==> src/rtl/washer_pkg.sv <==
// Shared washer controller definitions: motor state encoding and the
// processor opcode map.
package washer_pkg;

   typedef enum logic [1:0] {
      M_IDLE = 2'd0,
      M_FWD  = 2'd1,
      M_REV  = 2'd2,
      M_DEAD = 2'd3
   } motor_state_e;

   localparam logic [7:0] OP_WAIT    = 8'h01;
   localparam logic [7:0] OP_FILL    = 8'h02;
   localparam logic [7:0] OP_RELEASE = 8'h03;
   localparam logic [7:0] OP_FORWARD = 8'h04;
   localparam logic [7:0] OP_REVERSE = 8'h05;
   localparam logic [7:0] OP_SET     = 8'h11;
   localparam logic [7:0] OP_DEC     = 8'h12;
   localparam logic [7:0] OP_JZ      = 8'h21;

endpackage

==> src/rtl/hold_timer.sv <==
// Loadable down-counter that saturates at zero; shared by the dead-time
// and minimum on-time interlocks.
module hold_timer #(
   parameter int unsigned CNT_W = 16
) (
   input  logic             clk_i,
   input  logic             rst_i,
   input  logic             load_i,
   input  logic [CNT_W-1:0] load_val_i,
   input  logic             dec_i,
   output logic             zero_o
);

   logic [CNT_W-1:0] count_q, count_d;

   always_comb begin
      count_d = count_q;
      if (load_i)
         count_d = load_val_i;
      else if (dec_i && (count_q != '0))
         count_d = count_q - CNT_W'(1);
   end

   always_ff @(posedge clk_i or posedge rst_i) begin
      if (rst_i) count_q <= '0;
      else       count_q <= count_d;
   end

   assign zero_o = (count_q == '0);

endmodule

==> src/rtl/actuator_driver.sv <==
// Washer actuator output stage: motor dead-time, valve interlocks, overflow
// cut-off and sticky fault. Optional min on-time via ACTUATOR_MIN_ON_EN.
module actuator_driver
   import washer_pkg::*;
#(
   parameter int unsigned DEADTIME = 200,
   parameter int unsigned MIN_ON   = 100,
   parameter int unsigned CNT_W    = 16
) (
   input  logic clk,
   input  logic rst,
   input  logic ena,
   input  logic ctrl_fill,
   input  logic ctrl_release,
   input  logic ctrl_forward,
   input  logic ctrl_reverse,
   input  logic level_full,
   input  logic fault_clr,
   output logic motor_fwd,
   output logic motor_rev,
   output logic valve_fill,
   output logic valve_drain,
   output logic busy,
   output logic fault
);

   localparam logic [CNT_W-1:0] DEAD_LD = CNT_W'(DEADTIME - 1);
   localparam logic [CNT_W-1:0] MIN_LD  = CNT_W'(MIN_ON - 1);

   motor_state_e state_q, state_d;
   logic motor_fwd_q, motor_rev_q, valve_fill_q, valve_drain_q, busy_q, fault_q;
   logic fault_d;
   logic req_fill, req_rel, req_fwd, req_rev;
   logic tmr_load, tmr_dec, tmr_zero, exit_req;
   logic [CNT_W-1:0] tmr_val;

   assign req_fill = ctrl_fill    & ena;
   assign req_rel  = ctrl_release & ena;
   assign req_fwd  = ctrl_forward & ena;
   assign req_rev  = ctrl_reverse & ena;

   assign exit_req = (state_q == M_FWD) ? (~req_fwd | req_rev) : (~req_rev | req_fwd);

   // Entry always loads MIN_LD; without min on-time the value is simply never consumed.
   always_comb begin
      state_d  = state_q;
      tmr_load = 1'b0;
      tmr_val  = DEAD_LD;
      tmr_dec  = 1'b0;
      unique case (state_q)
         M_IDLE: begin
            if (req_fwd & ~req_rev) begin
               state_d  = M_FWD;
               tmr_load = 1'b1;
               tmr_val  = MIN_LD;
            end else if (req_rev & ~req_fwd) begin
               state_d  = M_REV;
               tmr_load = 1'b1;
               tmr_val  = MIN_LD;
            end
         end
         M_FWD, M_REV: begin
`ifdef ACTUATOR_MIN_ON_EN
            tmr_dec = 1'b1;
            if (~ena | (tmr_zero & exit_req)) begin
`else
            if (exit_req) begin
`endif
               state_d  = M_DEAD;
               tmr_load = 1'b1;
               tmr_val  = DEAD_LD;
            end
         end
         M_DEAD: begin
            if (tmr_zero) state_d = M_IDLE;
            else          tmr_dec = 1'b1;
         end
         default: state_d = M_IDLE;
      endcase
   end

   always_comb begin
      fault_d = fault_q;
      if ((req_fwd & req_rev) | (req_fill & req_rel)) fault_d = 1'b1;
      else if (fault_clr)                              fault_d = 1'b0;
   end

   hold_timer #(.CNT_W(CNT_W)) u_timer (
      .clk_i      (clk),
      .rst_i      (rst),
      .load_i     (tmr_load),
      .load_val_i (tmr_val),
      .dec_i      (tmr_dec),
      .zero_o     (tmr_zero)
   );

   always_ff @(posedge clk or posedge rst) begin
      if (rst) begin
         state_q       <= M_IDLE;
         motor_fwd_q   <= 1'b0;
         motor_rev_q   <= 1'b0;
         valve_fill_q  <= 1'b0;
         valve_drain_q <= 1'b0;
         busy_q        <= 1'b0;
         fault_q       <= 1'b0;
      end else begin
         state_q       <= state_d;
         motor_fwd_q   <= (state_d == M_FWD);
         motor_rev_q   <= (state_d == M_REV);
         valve_fill_q  <= req_fill & ~req_rel & ~level_full;
         valve_drain_q <= req_rel & ~req_fill;
         busy_q        <= (state_d != M_IDLE);
         fault_q       <= fault_d;
      end
   end

   assign motor_fwd   = motor_fwd_q;
   assign motor_rev   = motor_rev_q;
   assign valve_fill  = valve_fill_q;
   assign valve_drain = valve_drain_q;
   assign busy        = busy_q;
   assign fault       = fault_q;

endmodule

==> config.mk <==
export PLATFORM = ihp-sg13g2
export DESIGN_NAME = actuator_driver
export DESIGN_NICKNAME = d
export VERILOG_FILES = /design/src/rtl/washer_pkg.sv /design/src/rtl/hold_timer.sv /design/src/rtl/actuator_driver.sv
export SDC_FILE = /design/constraint.sdc
export NUM_CORES = 1
export LEC_CHECK = 0
export BUFFER_PORTS_ARGS = -buffer_cell sg13g2_buf_2
export CAP_MARGIN = 5
export CORE_MARGIN = 22
export CORE_UTILIZATION = 40
export DETAILED_ROUTE_END_ITERATION = 12
export PLACE_DENSITY_LB_ADDON = 0.08
export SLEW_MARGIN = 20
export SYNTH_ARGS = -nofsm -noshare
export SYNTH_HDL_FRONTEND = slang
export SYNTH_HIERARCHICAL = 1
export SYNTH_SLANG_ARGS = --single-unit
==> constraint.sdc <==
create_clock -name clk -period 1.85 [get_ports clk]
set_clock_uncertainty 0.1 [all_clocks]
set_input_delay 0.185 -clock clk [delete_from_list [all_inputs] [get_ports clk]]
set_output_delay 0.185 -clock clk [all_outputs]
set_load 0.1 [all_outputs]
-- Word-level counts from Yosys, hierarchy flattened
Index checks and enable logic that the tools add are counted.
- register bits: 24
- output and inout port bits: 6
- bits of input ports: 9
- mux-type cells: 19
- bitwise gates (word level): 19
- add/sub/neg operators: 1
- equality and inequality tests: 5
- reduce and logical (&&, ||, !) cells: 8
- operators by type and width (cell ; number):
    16-bit two-way mux ; 2
    8-bit two-way mux ; 3
    16-bit zero test ; 1
    16-bit nonzero test ; 1
    16-bit by 1-bit subtractor with 16-bit output (second input constant) ; 1
    1-bit bitwise AND ; 11
    1-bit two-way mux ; 8
    2-bit two-way mux ; 4
    2-bit == test (second input constant) ; 3
    2-bit one-hot mux with 3 select lines ; 1
    2-bit nonzero test ; 3
    1-bit NOT ; 5
    2-bit by 1-bit == test with 1-bit output (second input constant) ; 2
    1-bit bitwise OR ; 3
    2-bit zero test ; 1
    1-bit one-hot mux with 2 select lines ; 1
    2-bit OR reduction ; 1
    1-bit logical AND ; 1

-- Depth between registers and ports, before layout
Gate-level depths: netlist (run 1).
- depth after elaboration: 7
- depth in mapped cells: 10

-- Hierarchy
The synthesis (run 1) kept the hierarchy.
- by module, submodules not included (module ; cells an instance ; instances ; sequential area each (µm²) ; area an instance (µm²)):
    hold_timer ; 106 ; 1 ; 783.8 ; 1716.4
    actuator_driver ; 42 ; 1 ; 391.9 ; 703.9

-- Worst setup path before layout (run 1)
OpenSTA, ideal clock, no wires.
- path type: flip-flop to flip-flop
- from: register u_timer.count_q[10]
- to: register u_timer.count_q[11]
- stages on the path, launching flop included: 10
- setup time: 128 ps
- buffers on the path: 1
- arrival: 1290 ps
- required time: 1622 ps
- slack: 332 ps
- period minus slack after synthesis: 1518 ps
- cell sequence: dfrbpq_1 -> or3_2 -> or4_1 -> buf_4 -> nor2_1 -> nor3_1 -> and4_2 -> nand4_1 -> xor2_1 -> o21ai_1
- longest elaborated chain between the ends: 5
- elaborated cells between the ends (all ways): 9
- those cells by class: add/sub (1); mux (4); reduce/logical (4)
- ends and longest elaborated chain (item ; RTL line ; RTL):
    from (decl) ; hold_timer.sv:14 ; logic [CNT_W-1:0] count_q, count_d;
    from (signal assigned) ; hold_timer.sv:26 ; else count_q <= count_d;
    16-bit zero test ; hold_timer.sv:29 ; assign zero_o = (count_q == '0);
    net tmr_zero ; actuator_driver.sv:34 ; logic tmr_load, tmr_dec, tmr_zero, exit_req;
    1-bit two-way mux ; actuator_driver.sv:75 ; if (tmr_zero) state_d = M_IDLE;
    1-bit two-way mux ; actuator_driver.sv:50 ; unique case (state_q)
    net tmr_dec ; actuator_driver.sv:34 ;
    1-bit logical AND ; hold_timer.sv:20 ; else if (dec_i && (count_q != '0))
    2-bit nonzero test (no line) ; - ;
The timed path passes the listed nets, and every way through them passes these cells. The select of a mux whose other input is x is not followed.
A chain may end at the register's enable or synchronous reset.

-- Final worst setup path (run 1)
Ends and elaborated chain as after synthesis.

==> qor.csv, run 1 <==
stage,metric,value,unit
critical_path,Critical Path AT,1590,ps
final_layout,share of layout cells above drive strength 1,14.8,%
global_routing,Tot GR Track Use,3.96,%
drt,final WL,3.86,mm
floorplan,Core Region,0.00584,mm2
sta,RSZ-0062 raised after global routing,no,
drt,remaining antenna violation count,0,
floorplan,Die W,122,um
critical_path,CP max FO,5,
logic_synthesis,sequential share of the synthesized area,48.6,%
logic_synthesis,largest cells by area after synthesis,"dfrbpq_1 49%, o21ai_1 7.5%, nand2_1 3.9%, mux2_1 3.7%, xor2_1 3.6%",
logic_synthesis,ys flop type,dfrbpq_1,
clock_network,CTS tree,done,
clock_network,clock-pin transition on the worst setup and hold timing paths,40,ps
clock_network,cts repair resizes,0,
floorplan,die area,0.0148,mm2
sta,total negative slack,0,ps
drt,routed vias,1058,
logic_synthesis,cell taking the most area after synthesis,dfrbpq_1,
critical_path,CP endpoint kind,register,
sta,"Setup violations, final",0,
final_layout,"commonest cells after routing, fill and taps aside","24 x dfrbpq_1, 20 x o21ai_1, 17 x buf_2, 13 x inv_1, 13 x nand2_1",
final_layout,ANT cells,0,
sta,pins over their fanout limit,0,
logic_synthesis,synthesized area per cell,16.4,um2
global_routing,largest net degree at the start of global routing,9,
sta,Worst-Margin Slew,386,ps
power,clock share of power,15.1,%
floorplan,Die Y,122,um
power,Lkg Pwr,206,nW
critical_path,CP Class,register to register,
final_layout,Final #Nets,193,
global_routing,first-pass GRT wire length,6.29,mm
drt,vias per cell,5.81,
logic_synthesis,distinct cell type count after synthesis,32,
drt,residual DRC count,0,
logic_synthesis,cell area after synthesis,0.00242,mm2
floorplan,IO Pins,15,
clock_network,TritonCTS Sinks,24,
floorplan,row cnt,20,
clock_network,Worst-Skew Late Latency,190,ps
placed_design,PortBufs,14,
sta,Worst slew margin,84.6,%
logic_synthesis,"flops & latches, synth",24,
logic_synthesis,Post-Syn Instances,148,
drt,wire per inst,21.2,um
global_routing,vias in the first global route,1079,
sta,Tcrit/Tclk final,88.3,%
drt,DRT Pass-1 Iters,4,
critical_path,startpoint types,register,
sta,max-slew violation count,0,
drt,DRT iter0 DRCs,49,
sta,WHS,31.2,ps
final_layout,Area growth syn-to-layout,12.7,%
final_layout,"commonest non-fill, non-tap cell in the layout",dfrbpq_1,
logic_synthesis,Synth top area share,48.6,%
power,Reg power frac,66.8,%
power,Pint,1.07,mW
run,Max Cap Viol,0,
sta,Fmax,0.612,GHz
floorplan,Taps Inserted,0,
power,Sw Pwr,0.293,mW
power,peak supply drop,3.53,mV
power,Sw Ratio,21.5,%
sta,final hold vios,0,
power,Comb power frac,18.1,%
clock_network,H-tree Lvls,2,
critical_path,critical path required time,1810,ps
placed_design,Placer Congestion,0.453,
status,outcome,"finished, final reports clean",
power,power per cell area,500,mW/mm2
clock_network,Clock Tree Buf Depth,2,
placed_design,hpwl dp,3.01,mm
sta,Tmin final,1630,ps
clock_network,total CTS buffers,5,
clock_network,CTS root buffer,buf_4,
global_routing,total gr overflow,0,
floorplan,Initial Util,41.4,%
global_routing,initial antenna violation count,0,
logic_synthesis,Yosys warnings,4,
worst_hold_path,HP Class,input pin to register,
area by class of cell:
class                           count  area, um2
Multi-Input combinational cell    104       1110
Fill cell                         351       3110
Clock buffer                        5       72.6
Sequential cell                    24       1180
Tie cell                           13       94.3
Inverter                           13       70.8
Timing Repair Buffer               23        207
cell usage after synthesis (2+ instances only):
cell	count
nand2_1	13
nand4_1	3
nor4_1	5
nand2b_1	4
nor3_1	4
dfrbpq_1	24
o21ai_1	20
inv_1	13
nor2_1	10
or4_1	3
and3_1	3
buf_1	3
a21oi_1	4
mux2_1	5
nand3_1	3
a221oi_1	3
or2_1	2
xor2_1	6
a22oi_1	2
buf_4	2
xnor2_1	5
per-stage QoR:
step	std cells	total power [mW]	area (um2)	worst slack, ps	util (%)
floorplan	159	1.10	2500	332	-
global placement	176	1.16	2640	270	45.2
detailed placement	176	1.16	2640	211	45.2
CTS	181	1.37	2710	198	46.4
global route	182	1.43	2730	53.9	46.7
finish	182	1.36	2730	217	46.7
what timing repair did:
action | in CTS | in global routing
endpoints found under the hold margin | 0 | 1
setup buffers | 0 | 0
hold buffers | 0 | 1
power groups by stage:
stage               combinational [mW]  clock [mW]  sequential, mW
floorplan                        0.191           0           0.913
detailed placement               0.244           0           0.920
global placement                 0.240           0           0.915
global route                     0.274       0.236           0.922
CTS                              0.247       0.215           0.911
finish                           0.247       0.206           0.912
worst paths after layout:
path	from	to	slack [ps]	cells past startpoint
setup reg to reg	u_timer/count_q[10]$_DFFE_PP0P_	u_timer/count_q[11]$_DFFE_PP0P_	220	8
min in group asynchronous	rst	u_timer/count_q[6]$_DFFE_PP0P_	200	2
hold / removal	ctrl_release	valve_fill$_DFF_PP0_	30	2
setup / recovery	u_timer/count_q[10]$_DFFE_PP0P_	u_timer/count_q[11]$_DFFE_PP0P_	220	8
hold reg to reg	fault$_DFFE_PP0P_	fault$_DFFE_PP0P_	190	2
max in group asynchronous	rst	u_timer/count_q[7]$_DFFE_PP0P_	1190	3
worst max-delay path, stage by stage (launching register included):
cell	delay [ps]
dfrbpq_1	210
or3_2	120
or4_1	100
nor2_1	60
nor3_1	220
and4_2	280
nand4_1	170
xor2_1	130
o21ai_1	90
state kept, by name, indices dropped and copies added, names as in the netlist:
signal	cells
valve_drain	1
motor_fwd	1
valve_fill	1
u_timer/count_q	16
busy	1
state_q	2
fault	1
motor_rev	1
logic make-up after synthesis:
| family | Yosys count | share of synthesized area (%) |
|---|---|---|
| simple gates | 59 | 23.8 |
| compound gates | 29 | 11.7 |
| flops | 24 | 48.6 |
| buf+inv | 18 | 5.02 |
| xor+xnor | 11 | 6.60 |
| mux | 5 | 3.75 |
| other cells | 2 | 0.600 |
per-layer routing:
metal	GRT usage, %	routed length (um)	share of wire, %	up-vias
Metal3	6.08	1580	41	12
Metal2	10.3	2250	58	458
Metal4	0	25	0.65	0
Metal5	0	0	0	-
Metal1	-	-	-	588
Power figures use the tool's default switching activity.
==> run 2: changes to the inputs <==
- CORE_UTILIZATION: 40 -> 50
- RECOVER_POWER: unset -> 50
==> qor.csv, run 2 (synthesized netlist as in run 1, its figures left out) <==
stage,metric,value,unit,change
status,outcome,"finished, final reports clean",,
critical_path,CP max FO,5,,unchanged
power,Lkg Pwr,133,nW,-35%
clock_network,cts repair resizes,0,,unchanged
drt,DRT Pass-1 Iters,4,,unchanged
sta,RSZ-0062 raised after global routing,no,,
drt,wire length on Metal4,48,um,+92%
critical_path,Worst Reg-to-Reg Cells,8,,unchanged
final_layout,Largest Register,u_timer/count_q,,
critical_path,startpoint types,register,,
sta,Tcrit/Tclk final,90.3,%,+2.0 points
sta,pins over their fanout limit,0,,unchanged
final_layout,Final #Nets,197,,+2.1%
sta,Fmax,0.599,GHz,-2.2%
critical_path,Critical Path AT,1660,ps,+70 ps
placed_design,hpwl dp,2.99,mm,-0.79%
floorplan,Initial Util,51.5,%,+10 points
worst_hold_path,Hold Crit Start,ctrl_fill,,
sta,Tmin final,1670,ps,+36.8 ps
critical_path,critical path required time,1840,ps,+30 ps
final_layout,Area growth syn-to-layout,13.6,%,
global_routing,Tot GR Track Use,4.59,%,+0.63 points
power,peak supply drop,3.37,mV,-4.5%
drt,wire per inst,21.0,um,-1.1%
floorplan,Die Y,114,um,-6.7%
placed_design,PortBufs,14,,unchanged
placed_design,Placer Congestion,0.453,,unchanged
clock_network,clock-pin transition on the worst setup and hold timing paths,70,ps,+30 ps
final_layout,ANT cells,0,,unchanged
clock_network,post-CTS setup buffers,0,,unchanged
drt,DRT iter0 DRCs,73,,+49%
sta,max-slew violation count,0,,unchanged
power,Tot Pwr,1.32,mW,-3.3%
critical_path,family with the most delay on the worst path,simple AND/OR/NAND/NOR gates,,
critical_path,worst path bufs/invs,0,,unchanged
worst_hold_path,hold worst-path end,valve_fill$_DFF_PP0_,,
floorplan,IO Pins,15,,unchanged
global_routing,total gr overflow,0,,unchanged
critical_path,CP endpoint kind,register,,
clock_network,CTS root buffer,buf_2,,
final_layout,area occupied by multi-input gates,0.00111,mm2,unchanged
final_layout,"commonest non-fill, non-tap cell in the layout",dfrbpq_1,,
critical_path,RR Endpoint,u_timer/count_q[10]$_DFFE_PP0P_,,
clock_network,CTS tree,done,,
sta,Worst slew margin,79.7,%,-4.9 points
clock_network,TritonCTS Sinks,24,,unchanged
sta,total negative slack,0,ps,unchanged
placed_design,Post-Place Cells,179,,+1.7%
worst_hold_path,worst hold path depth,3,,+1
critical_path,Reg2Reg Setup Slack,180,ps,-40 ps
global_routing,first-pass GRT wire length,6.46,mm,+2.6%
clock_network,total CTS buffers,5,,unchanged
floorplan,die area,0.0129,mm2,-13%
floorplan,Core Region,0.00470,mm2,-20%
drt,remaining antenna violation count,0,,unchanged
critical_path,crit-path max cell delay,310,ps,+30 ps
sta,final hold vios,0,,unchanged
global_routing,vias in the first global route,1143,,+5.9%
sta,"Setup violations, final",0,,unchanged
drt,wl on Metal2,2.12,mm,-5.8%
drt,vias per cell,6.05,,+4.1%
critical_path,critical path's slowest cell,and4_2,,
clock_network,H-tree Lvls,2,,unchanged
final_layout,Fillers,264,,-25%
sta,WHS,58.8,ps,+27.6 ps
drt,final WL,3.90,mm,+1.1%
floorplan,Die W,114,um,-6.7%
final_layout,final std cells w/o fill,186,,+2.2%
final_layout,share of layout cells above drive strength 1,13.4,%,-1.4 points
floorplan,Taps Inserted,0,,unchanged
final_layout,"commonest cells after routing, fill and taps aside","24 x dfrbpq_1, 20 x o21ai_1, 19 x buf_2, 13 x inv_1, 13 x nand2_1",,
final_layout,Largest register FFs,16,,unchanged
power,power per cell area,480,mW/mm2,-4.0%
final_layout,biggest regs,"u_timer/count_q: 16 flops, state_q: 2 flops",,
final_layout,Finished Cell Area,0.00275,mm2,+0.80%
critical_path,CP Class,register to register,,
critical_path,Crit path depth,8,,unchanged
drt,Metal3 WL post-DR,1.73,mm,+9.3%
worst_hold_path,HP Class,input pin to register,,
floorplan,row cnt,18,,-10%
sta,Worst-Margin Slew,508,ps,+123 ps
drt,residual DRC count,0,,unchanged
critical_path,worst-path cell chain,or3_2 -> or4_1 -> nor2_1 -> nor3_1 -> and4_2 -> nand4_1 -> xor2_1 -> o21ai_1,,
global_routing,initial antenna violation count,0,,unchanged
clock_network,Worst-Skew Late Latency,210,ps,+20 ps
drt,routed vias,1126,,+6.4%
global_routing,largest net degree at the start of global routing,9,,unchanged
placed_design,DP Area,0.00267,mm2,+1.3%
clock_network,Clock Tree Buf Depth,2,,unchanged
final_layout,storage element area,0.00118,mm2,unchanged
run,Max Cap Viol,0,,unchanged
critical_path,r2r startpoint,u_timer/count_q[10]$_DFFE_PP0P_,,
[run 2: worst max path at each step]
stage / startpoint / slack (ps) / to
6_report: u_timer/count_q[10]$_DFFE_PP0P_ / 180 / u_timer/count_q[10]$_DFFE_PP0P_
5_1_grt: u_timer/count_q[12]$_DFFE_PP0P_ / 8 / u_timer/count_q[11]$_DFFE_PP0P_
4_1_cts: u_timer/count_q[10]$_DFFE_PP0P_ / 200 / u_timer/count_q[10]$_DFFE_PP0P_
3_5_place_dp: u_timer/count_q[12]$_DFFE_PP0P_ / 240 / u_timer/count_q[10]$_DFFE_PP0P_
3_3_place_gp: u_timer/count_q[10]$_DFFE_PP0P_ / 310 / u_timer/count_q[11]$_DFFE_PP0P_
2_1_floorplan: u_timer/count_q[10]$_DFFE_PP0P_ / 330 / u_timer/count_q[11]$_DFFE_PP0P_
[run 2: tightest hold or removal path, delay by kind of cell]
kind / cells / cell delay (ps)
AND/OR/NAND/NOR: 1 / 40
buffers and inverters: 2 / 100
[run 2: metrics by stage]
stage / util (%) / setup slack (ps)
6_report: 58.5 / 180
5_1_grt: 58.5 / 7.64
4_1_cts: 58.2 / 199
3_5_place_dp: 56.9 / 237
3_3_place_gp: 56.9 / 309
2_1_floorplan: - / 332
[run 2: per-layer routing]
layer / part of all wire (%) / vias up / GRT usage [%]
Metal1: - / 597 / -
Metal3: 44 / 13 / 7.67
Metal4: 1.2 / 0 / 0
Metal2: 54 / 516 / 11.1
Metal5: 0 / - / 0
[run 2: repair_timing]
action / in CTS / in global routing
setup endpoints to repair: 0 / 0
hold endpoints to repair: 1 / 1
hold buffers: 1 / 1
[run 2: cell type report]
cell class	instances	area share, %
Multi-Input combinational cell	104	40.3
Clock buffer	5	1.65
Tie cell	13	3.43
Inverter	13	2.57
Sequential cell	24	42.7
Timing Repair Buffer	27	9.30
[run 2: power by group]
part           total [mW]  switching (mW)  internal (mW)
sequential          0.905          0.0642          0.840
combinational       0.254           0.126          0.128
clock               0.162           0.107         0.0543
total                1.32           0.298           1.02
==> run 3: changes to the inputs <==
--- a/config.mk
+++ b/config.mk
@@ -12,3 +12,3 @@
 export DETAILED_ROUTE_END_ITERATION = 12
-export PLACE_DENSITY_LB_ADDON = 0.08
+export PLACE_DENSITY = 0.71
 export RECOVER_POWER = 50
--- a/constraint.sdc
+++ b/constraint.sdc
@@ -4,2 +4,2 @@
 set_output_delay 0.185 -clock clk [all_outputs]
-set_load 0.1 [all_outputs]
+set_load 0.005 [all_outputs]
==> qor.csv, run 3 (synthesized netlist as in run 1, its figures left out) <==
stage,metric,value,unit,change
sta,final hold vios,0,,unchanged
floorplan,Die W,114,um,unchanged
sta,WHS,62.7,ps,+3.97 ps
critical_path,RR Endpoint,u_timer/count_q[10]$_DFFE_PP0P_,,
worst_hold_path,hold worst-path end,valve_fill$_DFF_PP0_,,
final_layout,Area growth syn-to-layout,12.6,%,
worst_hold_path,HP Class,input pin to register,,
sta,pins over their fanout limit,0,,unchanged
power,power per cell area,478,mW/mm2,-0.48%
final_layout,biggest regs,"u_timer/count_q: 16 flops, state_q: 2 flops",,
worst_hold_path,Hold Crit Start,ctrl_fill,,
critical_path,CP Class,register to register,,
global_routing,largest net degree at the start of global routing,9,,unchanged
sta,Fmax,0.609,GHz,+1.6%
final_layout,ANT cells,0,,unchanged
floorplan,Taps Inserted,0,,unchanged
status,outcome,"finished, final reports clean",,
floorplan,Core Region,0.00470,mm2,unchanged
clock_network,total CTS buffers,5,,unchanged
critical_path,Critical Path AT,1620,ps,-40 ps
sta,Tmin final,1640,ps,-27.0 ps
placed_design,Placer Congestion,0.482,,+6.4%
floorplan,IO Pins,15,,unchanged
clock_network,TritonCTS Sinks,24,,unchanged
power,Lkg Pwr,135,nW,+1.4%
floorplan,row cnt,18,,unchanged
global_routing,total gr overflow,0,,unchanged
critical_path,r2r startpoint,u_timer/count_q[10]$_DFFE_PP0P_,,
sta,max-slew violation count,0,,unchanged
global_routing,vias in the first global route,1041,,-8.9%
drt,remaining antenna violation count,0,,unchanged
final_layout,"commonest cells after routing, fill and taps aside","24 x dfrbpq_1, 20 x o21ai_1, 18 x buf_2, 13 x inv_1, 13 x nand2_1",,
clock_network,Clock Tree Buf Depth,2,,unchanged
final_layout,Largest Register,u_timer/count_q,,
final_layout,Largest register FFs,16,,unchanged
final_layout,share of layout cells above drive strength 1,12.4,%,-1.0 points
critical_path,CP max FO,5,,unchanged
clock_network,Worst-Skew Late Latency,200,ps,about the same
final_layout,Final #Nets,196,,-0.51%
critical_path,Worst Reg-to-Reg Cells,8,,unchanged
global_routing,Tot GR Track Use,4.48,%,-0.11 points
sta,total negative slack,0,ps,unchanged
drt,wire per inst,21.0,um,about the same
sta,"Setup violations, final",0,,unchanged
floorplan,Die Y,114,um,unchanged
global_routing,first-pass GRT wire length,6.21,mm,-3.8%
drt,routed vias,1082,,-3.9%
placed_design,PortBufs,14,,unchanged
clock_network,H-tree Lvls,2,,unchanged
critical_path,Reg2Reg Setup Slack,210,ps,+30 ps
critical_path,critical path required time,1820,ps,-20 ps
critical_path,CP endpoint kind,register,,
sta,RSZ-0062 raised after global routing,no,,
sta,Tcrit/Tclk final,88.8,%,-1.5 points
clock_network,CTS tree,done,,
drt,DRT Pass-1 Iters,4,,unchanged
critical_path,startpoint types,register,,
clock_network,CTS root buffer,buf_2,,
drt,residual DRC count,0,,unchanged
power,peak supply drop,5.79,mV,+72%
drt,vias per cell,5.85,,-3.4%
placed_design,hpwl dp,2.98,mm,-0.37%
final_layout,"commonest non-fill, non-tap cell in the layout",dfrbpq_1,,
run,Max Cap Viol,0,,unchanged
worst_hold_path,worst hold path depth,3,,unchanged
final_layout,Final Core Density,57.9,%,-0.54 points
sta,Worst slew margin,86.7,%,+7.0 points
drt,DRT iter0 DRCs,44,,-40%
clock_network,clock-pin transition on the worst setup and hold timing paths,60,ps,about the same
global_routing,initial antenna violation count,0,,unchanged
clock_network,cts repair resizes,0,,unchanged
floorplan,Initial Util,51.5,%,unchanged
drt,final WL,3.88,mm,-0.51%
sta,Worst-Margin Slew,333,ps,-176 ps
floorplan,die area,0.0129,mm2,unchanged
## run 3: cell types whose count changed in the layout (fill, tap and decap cells not counted), sizes merged
| cell | change |
|---|---|
| buf | -1 |
## run 3: what timing repair did
action / in CTS / in global routing
setup buffers: 0 / 0
hold endpoints to repair: 1 / 1
hold buffers: 1 / 1
## run 3: metal layers
metal	up-vias	routed length, um	GRT usage, %
Metal5	-	0	0
Metal4	0	51	0
Metal3	18	1610	6.41
Metal2	468	2220	12.3
Metal1	596	-	-
## run 3: worst max-delay path, cell delays in order, from the launching register on
cell	delay, ps
dfrbpq_1	220
or3_2	120
or4_1	100
nor2_1	60
nor3_1	220
and4_2	300
nand4_1	170
xor2_1	140
o21ai_1	90
## run 3: worst max path at each step
stage                                          from                               to  slack, ps
CTS                 u_timer/count_q[10]$_DFFE_PP0P_  u_timer/count_q[10]$_DFFE_PP0P_        230
global placement    u_timer/count_q[10]$_DFFE_PP0P_  u_timer/count_q[10]$_DFFE_PP0P_        340
finish              u_timer/count_q[10]$_DFFE_PP0P_  u_timer/count_q[10]$_DFFE_PP0P_        210
detailed placement  u_timer/count_q[12]$_DFFE_PP0P_  u_timer/count_q[10]$_DFFE_PP0P_        260
global route        u_timer/count_q[12]$_DFFE_PP0P_  u_timer/count_q[10]$_DFFE_PP0P_        100
floorplan           u_timer/count_q[10]$_DFFE_PP0P_  u_timer/count_q[11]$_DFFE_PP0P_        330
## run 3: power breakdown
part	internal (mW)	switching [mW]
combinational	0.127	0.114
sequential	0.841	0.0625
clock	0.0542	0.103
## run 3: through the flow
step | setup WS, ps | instances | area, um2 | power (mW)
finish | 207 | 185 | 2730 | 1.30
CTS | 228 | 184 | 2710 | 1.31
detailed placement | 257 | 178 | 2650 | 1.15
global route | 100 | 185 | 2730 | 1.37
global placement | 337 | 178 | 2650 | 1.14
floorplan | 332 | 159 | 2500 | 1.09
## run 3: layout make-up
type | instances | area [um2]
fillers | 261 | 1980
flip-flops and latches | 24 | 1180
multi-input cells | 104 | 1110
repair buffers | 26 | 230
tie cells | 13 | 94.3
inverters | 13 | 70.8
clock buffers | 5 | 45.4
